===== src/rtl/wait_state_gen.sv =====
// Wait-state generator for a multiplexed processor bus: stretches READY low
// for a chip-select dependent number of cycles after each read/write strobe.
module wait_state_gen #(
    parameter int unsigned WS_MHIGH   = 2,
    parameter int unsigned WS_MLOW    = 1,
    parameter int unsigned WS_IO1     = 3,
    parameter int unsigned WS_IO2     = 4,
    parameter int unsigned WS_DEFAULT = 0
) (
    input  logic        CLK,
    input  logic        RESET_N,
    input  logic        ALE,
    input  logic        RD_N,
    input  logic        WR_N,
    input  logic [3:0]  CS,
    input  logic        EXT_WAIT,
    input  logic        CLR_ERR,
    output logic        READY,
    output logic        BUSY,
    output logic        PROTO_ERR,
    output logic        MULTI_CS,
    output logic [15:0] WS_TOTAL,
    output logic [1:0]  state_dbg
);

    typedef enum logic [1:0] {
        S_IDLE = 2'd0,
        S_ARM  = 2'd1,
        S_WAIT = 2'd2,
        S_DONE = 2'd3
    } state_t;

    localparam logic [3:0] WS_BANK0 = 4'(WS_MHIGH);
    localparam logic [3:0] WS_BANK1 = 4'(WS_MLOW);
    localparam logic [3:0] WS_BANK2 = 4'(WS_IO1);
    localparam logic [3:0] WS_BANK3 = 4'(WS_IO2);
    localparam logic [3:0] WS_NONE  = 4'(WS_DEFAULT);

    state_t      state_q, state_d;
    logic [3:0]  cnt_q, cnt_d;
    logic        ready_q, ready_d;
    logic        proto_q, proto_d;
    logic        multi_q, multi_d;
    logic [15:0] ws_total_q, ws_total_d;

    logic [3:0]  sel_ws;
    logic        multi_sel;
    logic        strobe;

    assign strobe    = !RD_N || !WR_N;
    assign multi_sel = ($countones(CS) > 1);

    // Several banks selected at once: honour the slowest of them.
    always_comb begin
        sel_ws = '0;
        if (CS == 4'b0000) begin
            sel_ws = WS_NONE;
        end else begin
            if (CS[0] && WS_BANK0 > sel_ws) sel_ws = WS_BANK0;
            if (CS[1] && WS_BANK1 > sel_ws) sel_ws = WS_BANK1;
            if (CS[2] && WS_BANK2 > sel_ws) sel_ws = WS_BANK2;
            if (CS[3] && WS_BANK3 > sel_ws) sel_ws = WS_BANK3;
        end
    end

    always_comb begin
        state_d    = state_q;
        cnt_d      = cnt_q;
        ready_d    = ready_q;
        proto_d    = proto_q && !CLR_ERR;
        multi_d    = multi_q && !CLR_ERR;
        ws_total_d = ws_total_q;
        if (!ready_q && ws_total_q != 16'hFFFF) ws_total_d = ws_total_q + 16'd1;

        if (state_q == S_IDLE) begin
            ready_d = 1'b1;
            if (ALE) state_d = S_ARM;
        end else if (ALE) begin
            // A new address phase inside an active cycle aborts it; error beats CLR_ERR.
            proto_d = 1'b1;
            state_d = S_ARM;
            ready_d = 1'b1;
            cnt_d   = '0;
        end else begin
            unique case (state_q)
                S_ARM: begin
                    if (strobe) begin
                        if (multi_sel) multi_d = 1'b1;
                        if (sel_ws == 4'd0) begin
                            state_d = S_DONE;
                            ready_d = 1'b1;
                        end else begin
                            state_d = S_WAIT;
                            cnt_d   = sel_ws;
                            ready_d = 1'b0;
                        end
                    end
                end
                S_WAIT: begin
                    if (cnt_q <= 4'd1) begin
                        if (!EXT_WAIT) begin
                            state_d = S_DONE;
                            ready_d = 1'b1;
                            cnt_d   = '0;
                        end
                    end else begin
                        cnt_d = cnt_q - 4'd1;
                    end
                end
                S_DONE: begin
                    if (RD_N && WR_N) state_d = S_IDLE;
                end
                default: state_d = S_IDLE;
            endcase
        end
    end

    always_ff @(posedge CLK or negedge RESET_N) begin
        if (!RESET_N) begin
            state_q    <= S_IDLE;
            cnt_q      <= '0;
            ready_q    <= 1'b1;
            proto_q    <= 1'b0;
            multi_q    <= 1'b0;
            ws_total_q <= '0;
        end else begin
            state_q    <= state_d;
            cnt_q      <= cnt_d;
            ready_q    <= ready_d;
            proto_q    <= proto_d;
            multi_q    <= multi_d;
            ws_total_q <= ws_total_d;
        end
    end

    assign READY     = ready_q;
    assign BUSY      = (state_q != S_IDLE);
    assign PROTO_ERR = proto_q;
    assign MULTI_CS  = multi_q;
    assign WS_TOTAL  = ws_total_q;
    assign state_dbg = state_q;

endmodule


===== config.mk =====
export PLATFORM = ihp-sg13g2
export DESIGN_NAME = wait_state_gen
export DESIGN_NICKNAME = d
export VERILOG_FILES = /design/src/rtl/wait_state_gen.sv
export SDC_FILE = /design/constraint.sdc
export NUM_CORES = 1
export LEC_CHECK = 0
export BUFFER_PORTS_ARGS = -buffer_cell sg13g2_buf_2
export CAP_MARGIN = 30
export CORE_MARGIN = 17
export CORE_UTILIZATION = 57
export DETAILED_ROUTE_END_ITERATION = 6
export HOLD_SLACK_MARGIN = 0.12
export PLACE_DENSITY_LB_ADDON = 0.12
export SETUP_SLACK_MARGIN = 0.1
export SLEW_MARGIN = 20
export SYNTH_ARGS = -nofsm -noshare
export SYNTH_HDL_FRONTEND = slang
export SYNTH_SLANG_ARGS = --single-unit

===== constraint.sdc =====
create_clock -name CLK -period 1.55 [get_ports CLK]
set_input_delay 0 -clock CLK [delete_from_list [all_inputs] [get_ports CLK]]
set_output_delay 0 -clock CLK [all_outputs]
set_load 0.02 [all_outputs]

* Word-level counts from Yosys, hierarchy flattened
Cells that the tools add are included.
** Storage, ports and cells
- Register bits :: 25
- Bits in latches :: 0
- Bits in writable memories :: 0
- Bits in read-only memories :: 0
- Input port bits :: 11
- Output and inout port bits :: 22
- Word-level logic and storage cells :: 89
- Memories :: 0
** Operators by class
- $add $sub $neg :: 5
- $mul :: 0
- Div/mod/pow operators :: 0
- Magnitude comparators :: 5
- Eq/ne operators :: 14
- Shift operators :: 0
- Muxes and demuxes :: 37
- Bitwise operators :: 1
- Reduce and logical (&&, ||, !) cells :: 21
** Operators by type and width (number)
- 2-to-1 mux 4 bit :: 12
- adder 16 x 1 -> 16 bit, second input constant :: 1
- 2-to-1 mux 2 bit :: 8
- != test 16 bit, second input constant :: 1
- != test 4 bit, second input constant :: 4
- != test 3 bit, second input constant :: 5
- 2-to-1 mux 1 bit :: 14
- AND reduction 5 bit :: 2
- logical NOT 4 bit :: 2
- one-hot mux 4 bit (2 select lines) :: 1
- logical AND 1 bit :: 7
- one-hot mux 2 bit (3 select lines) :: 1
- adder 1 x 1 -> 2 bit :: 2
- equality test 2 bit, second input constant :: 2
- > comparator 1 x 4 -> 1 bit, first input constant :: 1
- > comparator 2 x 4 -> 1 bit, first input constant :: 1
- > comparator 3 x 4 -> 1 bit, first input constant :: 1
- <= comparator 4 x 1 -> 1 bit, second input constant :: 1
- logical NOT 1 bit :: 4
- AND reduction 4 bit :: 1
- nonzero test 4 bit :: 1
- subtractor 4 x 1 -> 4 bit, second input constant :: 1
- adder 2 x 2 -> 3 bit :: 1
- > comparator 3 x 1 -> 1 bit, second input constant :: 1
- other kinds (8) :: 8

* Logic depth before layout (Yosys ltp)
Gate-level depths: netlist of run 1.
- Depth after elaboration :: 20
- Gate-level depth with buffers :: 6
- Mapped depth without buffers :: 5

* Worst setup path after synthesis of run 1
No wires, ideal clock.
- Path kind :: register to register
- Start point :: register ws_total_q[6], in the netlist WS_TOTAL[6]
- End point :: register ws_total_q[12], in the netlist WS_TOTAL[12]
- Library setup time :: 0.125 ns
- Arrival time :: 0.977 ns
- Data required time :: 1.425 ns
- Path slack :: 0.448 ns
- Cell stages (with the launch flop) :: 6
- Buffers on the path :: 0
- Period minus slack after synthesis :: 1.102 ns
- Cells stage by stage :: dfrbpq_1 -> nand4_1 -> nor3_2 -> and4_2 -> nand2_2 -> xnor2_1
** Between the ends
- Word-level cells in the longest chain between the ends :: 2
- Elaborated cells between the ends (all ways) :: 3
- Classes of those cells :: 1 x add/sub; 1 x eq/ne; 1 x reduce/logical
** RTL lines
- start, declared :: RTL line 44 : logic [15:0] ws_total_q, ws_total_d;
- start signal, assigned :: RTL line 132 : ws_total_q <= ws_total_d;
- parallel branches: the longest is 2 deep, another holds adder 16 x 1 -> 16 bit
Several ways; the timed one is not identified.
A chain may end at the register's enable or synchronous reset.

* Final worst setup path of run 1
- Start point :: register ws_total_q[1], in the netlist WS_TOTAL[1]
- End point :: register ws_total_q[13], in the netlist WS_TOTAL[13]
The elaborated chain is that of the path after synthesis.

==> impl_metrics.ini, run 1 <==
[clock_network]
cts_setup_buffers = 0
clkLatencyLatePin_ns = 0.21
ctsRootBufferMaster = buf_2
cts.sinks = 25
clk_path_buf_depth = 2
cts.clk_slew.worst_paths_ns = 0.07
htree_levels = 2
tritoncts = done
cts_made_buffers = 5
cts_resized = 0

[grt]
grt_pass1_vias = 1155
grt_remaining_overflow = 0
grt_use_metal3_pct = 9.76
antenna_found_initial = 0
grt_max_degree = 9
use_metal4_pct = 0
grt_pass1_wl_um = 6770
grtUsagemetal2_pct = 17.7
grtUsageTotal_pct = 6.62
grt.busiest_layer = Metal2

[setup_path]
critPathMaxFanout = 6
cpPeakStageDelay_ns = 0.27
cp-end-kind = register
critical_path_required_ns = 1.65
crit_arrival_ns = 1.35
worstPathCellList = nand4_1 -> nor3_2 -> and4_2 -> nand2_2 -> xnor2_1
cp-start-kind = register
crit_slowest_cell = nand4_1
critical_path_class = reg -> reg

[sta]
setup_tns_ns = 0
tightest_slew_ns = 0.290
setup_violations = 0
finClkSkew_ns = 0.00239
max_slew_margin_pct = 88.4
max_freq_mhz = 803
rsz0062_at_grt = no
period_needed_ns = 1.25
hold_viol = 0
drv_fanout = 0
post-route-period-util_pct = 80.4
drv_slew = 0

[detailed_routing]
drcViolationCount = 0
wire_per_inst_um = 22.0
drt_iter0_drc = 53
vias = 1168
drtAntennaViolNets = 0
via_per_inst = 5.99
wirelength_um = 4280
drtPass1Iterations = 4

[synth]
yosys_warnings = 1
syn_nets = 155
syn_area_per_cell_sq_um = 16.1
synth_area_sq_mm = 0.00232
yosysTopAreaCell = dfrbpq_1
netlist_instances = 144
synth_top_area_share_pct = 52.7
yosysSeqAreaShare_pct = 52.7
synth_area_leaders = dfrbpq_1 53%, nor2_1 7.5%, a21oi_1 6.6%
synthFlopType = dfrbpq_1
synth.distinct_cells = 27
synth-seq-cells = 25

[floorplan]
start_util_pct = 60.6
core_sq_mm = 0.00383
row_count = 16
die_x_um = 97.8
nWellTaps = 0
io_pins = 33
die_h_um = 97.8
die-area_sq_mm = 0.00957

[status]
run_status = finished clean

[final_layout]
layout.cells.non_filler = 195
syn2layout_area_growth_pct = 20.9
final_core_util_pct = 73.2
n_antenna_cell = 0
drive_gt1_share_pct = 21.5
fin_nets = 205

[place]
gp_congestion = 0.495
placed_cells = 181
portBuffers = 32
dp_hpwl_um = 3340

[job]
maxCapViolations = 0

[power_and_ir_drop]
p_leak_nw = 78.3
peakVddDrop_uv = 3520
powerDensity_mw_per_mm2 = 549

[hold_path]
min_path_type = in -> reg
## stage by stage
| step | cell area (sq um) | total power [mW] | worst slack, ns | hold WS [ns] |
|---|---|---|---|---|
| after CTS | 2810 | 1.55 | 0.326 | 0.132 |
| after detailed placement | 2650 | 1.34 | 0.357 | 0.151 |
| after floorplan | 2320 | 1.21 | 0.448 | 0.0812 |
| after global routing | 2810 | 1.61 | 0.242 | 0.132 |
| after global placement | 2650 | 1.33 | 0.374 | 0.148 |
| final | 2810 | 1.54 | 0.305 | 0.136 |
## logic make-up after synthesis
group | share of synthesized area [%]
flip-flops | 52.7
XOR/XNOR | 1.88
buffers and inverters | 2.27
AND/OR/NAND/NOR | 28.6
AO/OA/AOI/OAI | 13.7
multiplexers | 0.781
## cell usage in the layout (no fill, tap or decap), drive strengths merged
cell         count
inv             11
dfrbpq          25
and2             7
nor2            24
nor3             8
dlygate4sd3      6
xnor2            2
or2              2
mux2             1
o21ai           10
nand4            5
a21oi           17
nand3            2
a22oi            1
nand2b           2
xor2             1
a21o             5
nor2b            7
buf             43
nand2            7
or3              3
nor4             3
and3             1
and4             2
## sequential cells by signal (all words and copies together), names as in the netlist
| name | count |
|---|---|
| MULTI_CS | 1 |
| state_dbg | 2 |
| cnt_q | 4 |
| WS_TOTAL | 16 |
| PROTO_ERR | 1 |
| READY | 1 |
## layer usage
metal / vias up / wire length, um
Metal1: 618 / -
Metal4: 0 / 109
Metal5: - / 0
Metal2: 530 / 2330
Metal3: 20 / 1840
## Yosys cell counts (2+ instances only)
cell type and count:
dfrbpq_1 25, nor2_1 24, a21oi_1 17, o21ai_1 10, inv_1 8, and2_1 7
nor2b_1 7, nor3_1 7, a21o_1 5, nand2_1 5, nand4_1 5, nor4_1 3
or3_1 3, nand2_2 2, nand2b_1 2, nand3_1 2, xnor2_1 2
## where the power goes
group          total [mW]  switching (mW)  internal, mW
sequential           1.06          0.0676         0.988
clock               0.209           0.138        0.0707
combinational       0.276           0.154         0.122
total                1.54           0.360          1.18
## final cells by class
type | instances | area [sq um]
Sequential cell | 25 | 1220
Multi-Input combinational cell | 110 | 1050
Fill cell | 185 | 1030
Timing Repair Buffer | 44 | 432
Clock buffer | 5 | 45.4
Inverter | 8 | 43.5
Clock inverter | 3 | 16.3
## timing repair
action,4_1_cts,5_1_grt
setup endpoints to repair,0,0
endpoints found under the hold margin,10,0
hold buffers,6,0
## path summary, 6_finish.rpt
check | cells past startpoint | end | slack, ns | from
min | 4 | state_dbg[1] | 0.14 | RD_N
max | 5 | WS_TOTAL[13] | 0.30 | WS_TOTAL[1]
min reg2reg | 2 | cnt_q[3] | 0.31 | cnt_q[3]
min in group asynchronous | 2 | cnt_q[3] | 0.37 | RESET_N
max in group asynchronous | 4 | WS_TOTAL[8] | 0.69 | RESET_N
max reg2reg | 5 | WS_TOTAL[13] | 0.30 | WS_TOTAL[1]
## worst max-delay path: cells and delay by family (launching register included)
family           cells  cell delay, ns
AND/OR/NAND/NOR      4            0.80
flip-flops           1            0.25
XOR/XNOR             1            0.09
No activity file was read; power rests on OpenSTA's default activity.
==> run 2: changes to the inputs <==
CORE_UTILIZATION = 48   (was 57)
clock period = 1.1 ns   (was 1.55 ns; I/O delays follow)
==> run 2 against run 1 <==
  * Maximum frequency is 19% higher
  * Sequential power is 41% higher
  * Clock power is 42% higher
  * Non-clock buffer count is 38 higher
  * Die area is 12% higher
  * Worst hold slack better by 0.00069 ns
  * Routed wire length is 22% higher
  * Total power is 48% higher
  * Critical path depth stayed put
  * Critical endpoint is now WS_TOTAL[12]
  * Largest power group unchanged
  * Highest routed layer unchanged
==> impl_metrics.ini, run 2 (synthesized netlist as in run 1, its figures left out) <==
[final_layout]
syn2layout_area_growth_pct = 39.8
mostFrequentLayoutCells = 43 x buf_2, 38 x buf_1, 19 x nor2_1
fill_cells = 213
drive_gt1_share_pct = 38.2
fin_nets = 243
largest_reg_flops = 16
n_antenna_cell = 0
final_common_cell = buf_2
regArea_sq_mm = 0.00125
multi_input_area_sq_mm = 0.00118

[sta]
drv_slew = 0
post-route-period-util_pct = 94.9
rsz0062_at_grt = yes
hold_viol = 0
drv_fanout = 0
max_slew_margin_pct = 87.3
period_needed_ns = 1.04
max_freq_mhz = 958
finClkSkew_ns = 0.0110
layout_setup_ws_ns = 0.0560
tightest_slew_ns = 0.319
setup_violations = 0

[setup_path]
cp-start-kind = register
rrSetupSlack_ns = 0.06
crit_arrival_ns = 1.14
critPathMaxFanout = 5
critPathTopFamily = simple AND/OR/NAND/NOR gates
cp_num_buf_inv = 0
r2r_end = WS_TOTAL[12]
critical_path_class = reg -> reg
cpPeakStageDelay_ns = 0.24
worst_r2r_startpoint = WS_TOTAL[2]
rr_worst_depth = 5
critical_path_required_ns = 1.19
worstPathCellList = nand4_1 -> nor3_2 -> and4_2 -> nand2_2 -> xnor2_1
cp-end-kind = register
crit_slowest_cell = and4_2

[hold_path]
min_path_type = in -> reg
min_delay_worst_endpoint = READY
worstHoldPathCells = 4
worstHoldStart = RD_N

[grt]
grt_remaining_overflow = 0
grt_pass1_wl_um = 7780
grt.busiest_layer = Metal2
grtUsagemetal2_pct = 18.6
antenna_found_initial = 0
use_metal4_pct = 0.136
grtUsageTotal_pct = 6.54
grt_pass1_vias = 1243
grt_max_degree = 9
grt_use_metal3_pct = 8.76

[clock_network]
clk_path_buf_depth = 2
cts_made_buffers = 5
cts.sinks = 25
clkLatencyLatePin_ns = 0.20
hold_buffers = 5
tritoncts = done
ctsRootBufferMaster = buf_2
htree_levels = 2
cts.clk_slew.worst_paths_ns = 0.08

[detailed_routing]
via_per_inst = 5.82
wirelength_um = 5230
metal2_length_um = 3010
drtPass1Iterations = 4
drt_iter0_drc = 109
drtAntennaViolNets = 0
route.metal3.wl_um = 2070
wire_per_inst_um = 22.4
metal4WireLength_um = 153
vias = 1355
drcViolationCount = 0

[power_and_ir_drop]
peakVddDrop_uv = 4330
power_mw = 2.28
p_leak_nw = 93.0
powerDensity_mw_per_mm2 = 703

[place]
dp_hpwl_um = 3610
place_ws_ns = -0.0382
portBuffers = 32
gp_congestion = 0.511

[floorplan]
core_sq_mm = 0.00444
row_count = 17
die_h_um = 104
io_pins = 33
die-area_sq_mm = 0.0107
nWellTaps = 0
die_x_um = 104
start_util_pct = 52.3

[job]
maxCapViolations = 0

[status]
run_status = finished clean
-- run 2: cell count changes in the layout (fill, tap and decap cells not counted), sizes merged --
cell,delta
dlygate4sd3,-1
buf,+39
-- run 2: where the power goes --
part	switching (mW)	internal, mW
Clock	0.196	0.0999
Combinational	0.278	0.214
Sequential	0.0797	1.41
Total	0.554	1.73
-- run 2: metal layers --
| metal | share of wire, % | up-vias |
|---|---|---|
| Metal1 | - | 695 |
| Metal2 | 57 | 621 |
| Metal3 | 40 | 39 |
| Metal4 | 2.9 | 0 |
| Metal5 | 0 | - |
-- run 2: final cells by class --
class	instances	share of cell area [%]
sequential	25	38.5
clock inverter	3	0.503
clock buffer	5	1.40
timing repair buffer	82	22.1
inverter	8	1.34
multi-input combinational	110	36.2
-- run 2: through the flow --
step | TNS, ns | cells | area, sq um | util (%) | hold WS, ns
finish | 0 | 233 | 3250 | 73.1 | 0.136
global route | -0.128 | 233 | 3250 | 73.1 | 0.116
CTS | 0 | 217 | 3010 | 67.7 | 0.134
detailed placement | -0.0382 | 192 | 2750 | 61.8 | 0.155
global placement | 0 | 192 | 2750 | 61.8 | 0.149
floorplan | 0 | 144 | 2340 | - | 0.0812
-- run 2: worst register-to-register path: stages, from the launching register on --
cell and delay (ns):
dfrbpq_2 0.23, nand4_1 0.19, nor3_2 0.12, and4_2 0.24
nand2_2 0.06, xnor2_1 0.09
-- run 2: worst max path at each step --
stage / start / to / slack [ns] / depth (start not counted)
final: WS_TOTAL[2] / WS_TOTAL[12] / 0.06 / 5
after floorplan: WS_TOTAL[3] / WS_TOTAL[12] / 0.05 / 5
after global placement: WS_TOTAL[5] / WS_TOTAL[14] / 0.06 / 5
after global routing: WS_TOTAL[5] / WS_TOTAL[12] / -0.04 / 6
after CTS: WS_TOTAL[3] / WS_TOTAL[12] / 0.08 / 6
after detailed placement: WS_TOTAL[5] / WS_TOTAL[14] / -0.04 / 5
-- run 2: what timing repair did --
action                                  in CTS  in global routing
setup buffers                               12                 16
endpoints found under the hold margin       10                  1
resized for setup                            5                 30
pin swaps                                    9                 20
endpoints found under the setup margin      18                 20
==> run 3: changes to the inputs <==
BUFFER_PORTS_ARGS = unset   (was -buffer_cell sg13g2_buf_2)
CORE_MARGIN = 35   (was 17)
CORE_UTILIZATION = 55   (was 48)
DONT_BUFFER_PORTS = 1   (was unset)
==> run 3 against run 2 <==
  * Flip-flop and latch count is the same
  * Register-to-register slack lost 0.03 ns
  * Utilization grew 5.4 points
  * First-iteration DRC count shrank 61%
  * Critical path type unchanged
  * Highest routed layer unchanged
  * Total power grew 0.26%
  * Worst hold slack gained 0.013 ns
  * Clock power shrank 3%
  * Sequential power is essentially flat
  * Largest power group unchanged
  * Critical path depth is the same
  * Final cell count shrank 9.0%
  * Non-clock buffer count shrank 21
  * Combinational power grew 6.1%
==> impl_metrics.ini, run 3 (synthesized netlist as in run 1, its figures left out) <==
[status]
run_status = finished clean

[grt]
grtUsageTotal_pct = 3.93
antenna_found_initial = 0
grt_remaining_overflow = 0
grt_pass1_wl_um = 7930
grt_pass1_vias = 1205
grt_max_degree = 26

[sta]
setup_violations = 0
setup_tns_ns = 0
post-route-period-util_pct = 97.8
period_needed_ns = 1.08
max_freq_mhz = 929
tightest_slew_ns = 0.231
drv_fanout = 0
rsz0062_at_grt = yes
hold_viol = 0
max_slew_margin_pct = 90.8
hold_ws_ns = 0.149
drv_slew = 0
finClkSkew_ns = 0.00906

[detailed_routing]
wirelength_um = 5670
vias = 1293
drcViolationCount = 0
via_per_inst = 6.10
drtPass1Iterations = 4
wire_per_inst_um = 26.7
drtAntennaViolNets = 0
drt_iter0_drc = 43

[place]
gp_congestion = 0.519
place_area_sq_mm = 0.00253
portBuffers = 0
placed_cells = 171
dp_hpwl_um = 3960

[final_layout]
largest_reg_flops = 16
final_common_cell = buf_1
fin_nets = 222
mostFrequentLayoutCells = 40 x buf_1, 19 x nor2_1, 14 x dfrbpq_1
syn2layout_area_growth_pct = 32.6
layout.cells.non_filler = 212
postLayoutCellArea_sq_mm = 0.00308
n_antenna_cell = 0
drive_gt1_share_pct = 26.4

[power_and_ir_drop]
peakVddDrop_uv = 5200
powerDensity_mw_per_mm2 = 743
power_mw = 2.29
p_leak_nw = 70.8

[setup_path]
cp-end-kind = register
critical_path_class = reg -> reg
critPathTopFamily = simple AND/OR/NAND/NOR gates
critical_path_required_ns = 1.19
worstPathCellList = a21o_1 -> o21ai_1 -> nand3_1 -> nor4_1 -> a21o_1
cpPeakStageDelay_ns = 0.24
crit_slowest_cell = nand3_1
crit_arrival_ns = 1.17
cp_num_buf_inv = 0
cpMostUsedCell = a21o_1
cp-start-kind = register
critPathMaxFanout = 5

[clock_network]
cts.clk_slew.worst_paths_ns = 0.08
cts.sinks = 25
ctsRootBufferMaster = buf_2
clkLatencyLatePin_ns = 0.20
cts_made_buffers = 5
tritoncts = done
clk_path_buf_depth = 2
htree_levels = 2

[hold_path]
min_path_type = in -> reg

[floorplan]
die_x_um = 135
die-area_sq_mm = 0.0182
start_util_pct = 59.3
nWellTaps = 0
row_count = 16
core_sq_mm = 0.00392
die_h_um = 135
io_pins = 33

[job]
maxCapViolations = 0
run 3: repair_timing:
item,CTS,global route
setup buffers,10,8
hold buffers,10,0
endpoints found under the hold margin,34,0
resized for setup,7,28
setup endpoints to repair,17,20
pin swaps,6,19
run 3: where the power goes:
group,internal (mW),switching [mW]
sequential,1.41,0.0632
combinational,0.215,0.308
clock,0.0998,0.188
total,1.73,0.559
run 3: stage by stage:
stage,setup slack (ns),util (%)
floorplan,0.0486,-
global placement,0.0442,64.7
detailed placement,0.00684,64.7
CTS,0.0657,73.4
global route,-0.0150,78.6
finish,0.0238,78.6
run 3: cell type report:
type / instances / area [sq um]
flip-flops and latches: 25 / 1240
clock inverters: 3 / 16.3
multi-input cells: 110 / 1150
repair buffers: 61 / 575
inverters: 8 / 43.5
fillers: 172 / 840
clock buffers: 5 / 45.4
run 3: path summary, 6_finish.rpt:
check / from / end / slack, ns / cells after the start
worst max-delay path: state_dbg[1] / cnt_q[2] / 0.02 / 5
worst min-delay path: CS[1] / cnt_q[0] / 0.15 / 4
worst max register to register: state_dbg[1] / cnt_q[2] / 0.02 / 5
worst min register to register: cnt_q[3] / cnt_q[3] / 0.33 / 2
max in group asynchronous: RESET_N / WS_TOTAL[0] / 0.40 / 3
min in group asynchronous: RESET_N / cnt_q[2] / 0.57 / 3
run 3: per-layer routing:
| layer | wire (um) | share of wire [%] | GRT usage (%) | vias to the layer above |
|---|---|---|---|---|
| Metal1 | - | - | - | 656 |
| Metal2 | 3050 | 54 | 9.92 | 581 |
| Metal3 | 2390 | 42 | 6.10 | 56 |
| Metal4 | 233 | 4.1 | 0.0997 | 0 |
| Metal5 | 0 | 0 | 0 | - |
run 3: worst min-delay path, stage by stage:
cell and delay (ns):
nor2b_1 0.06, o21ai_1 0.08, a21oi_1 0.06, mux2_1 0.12
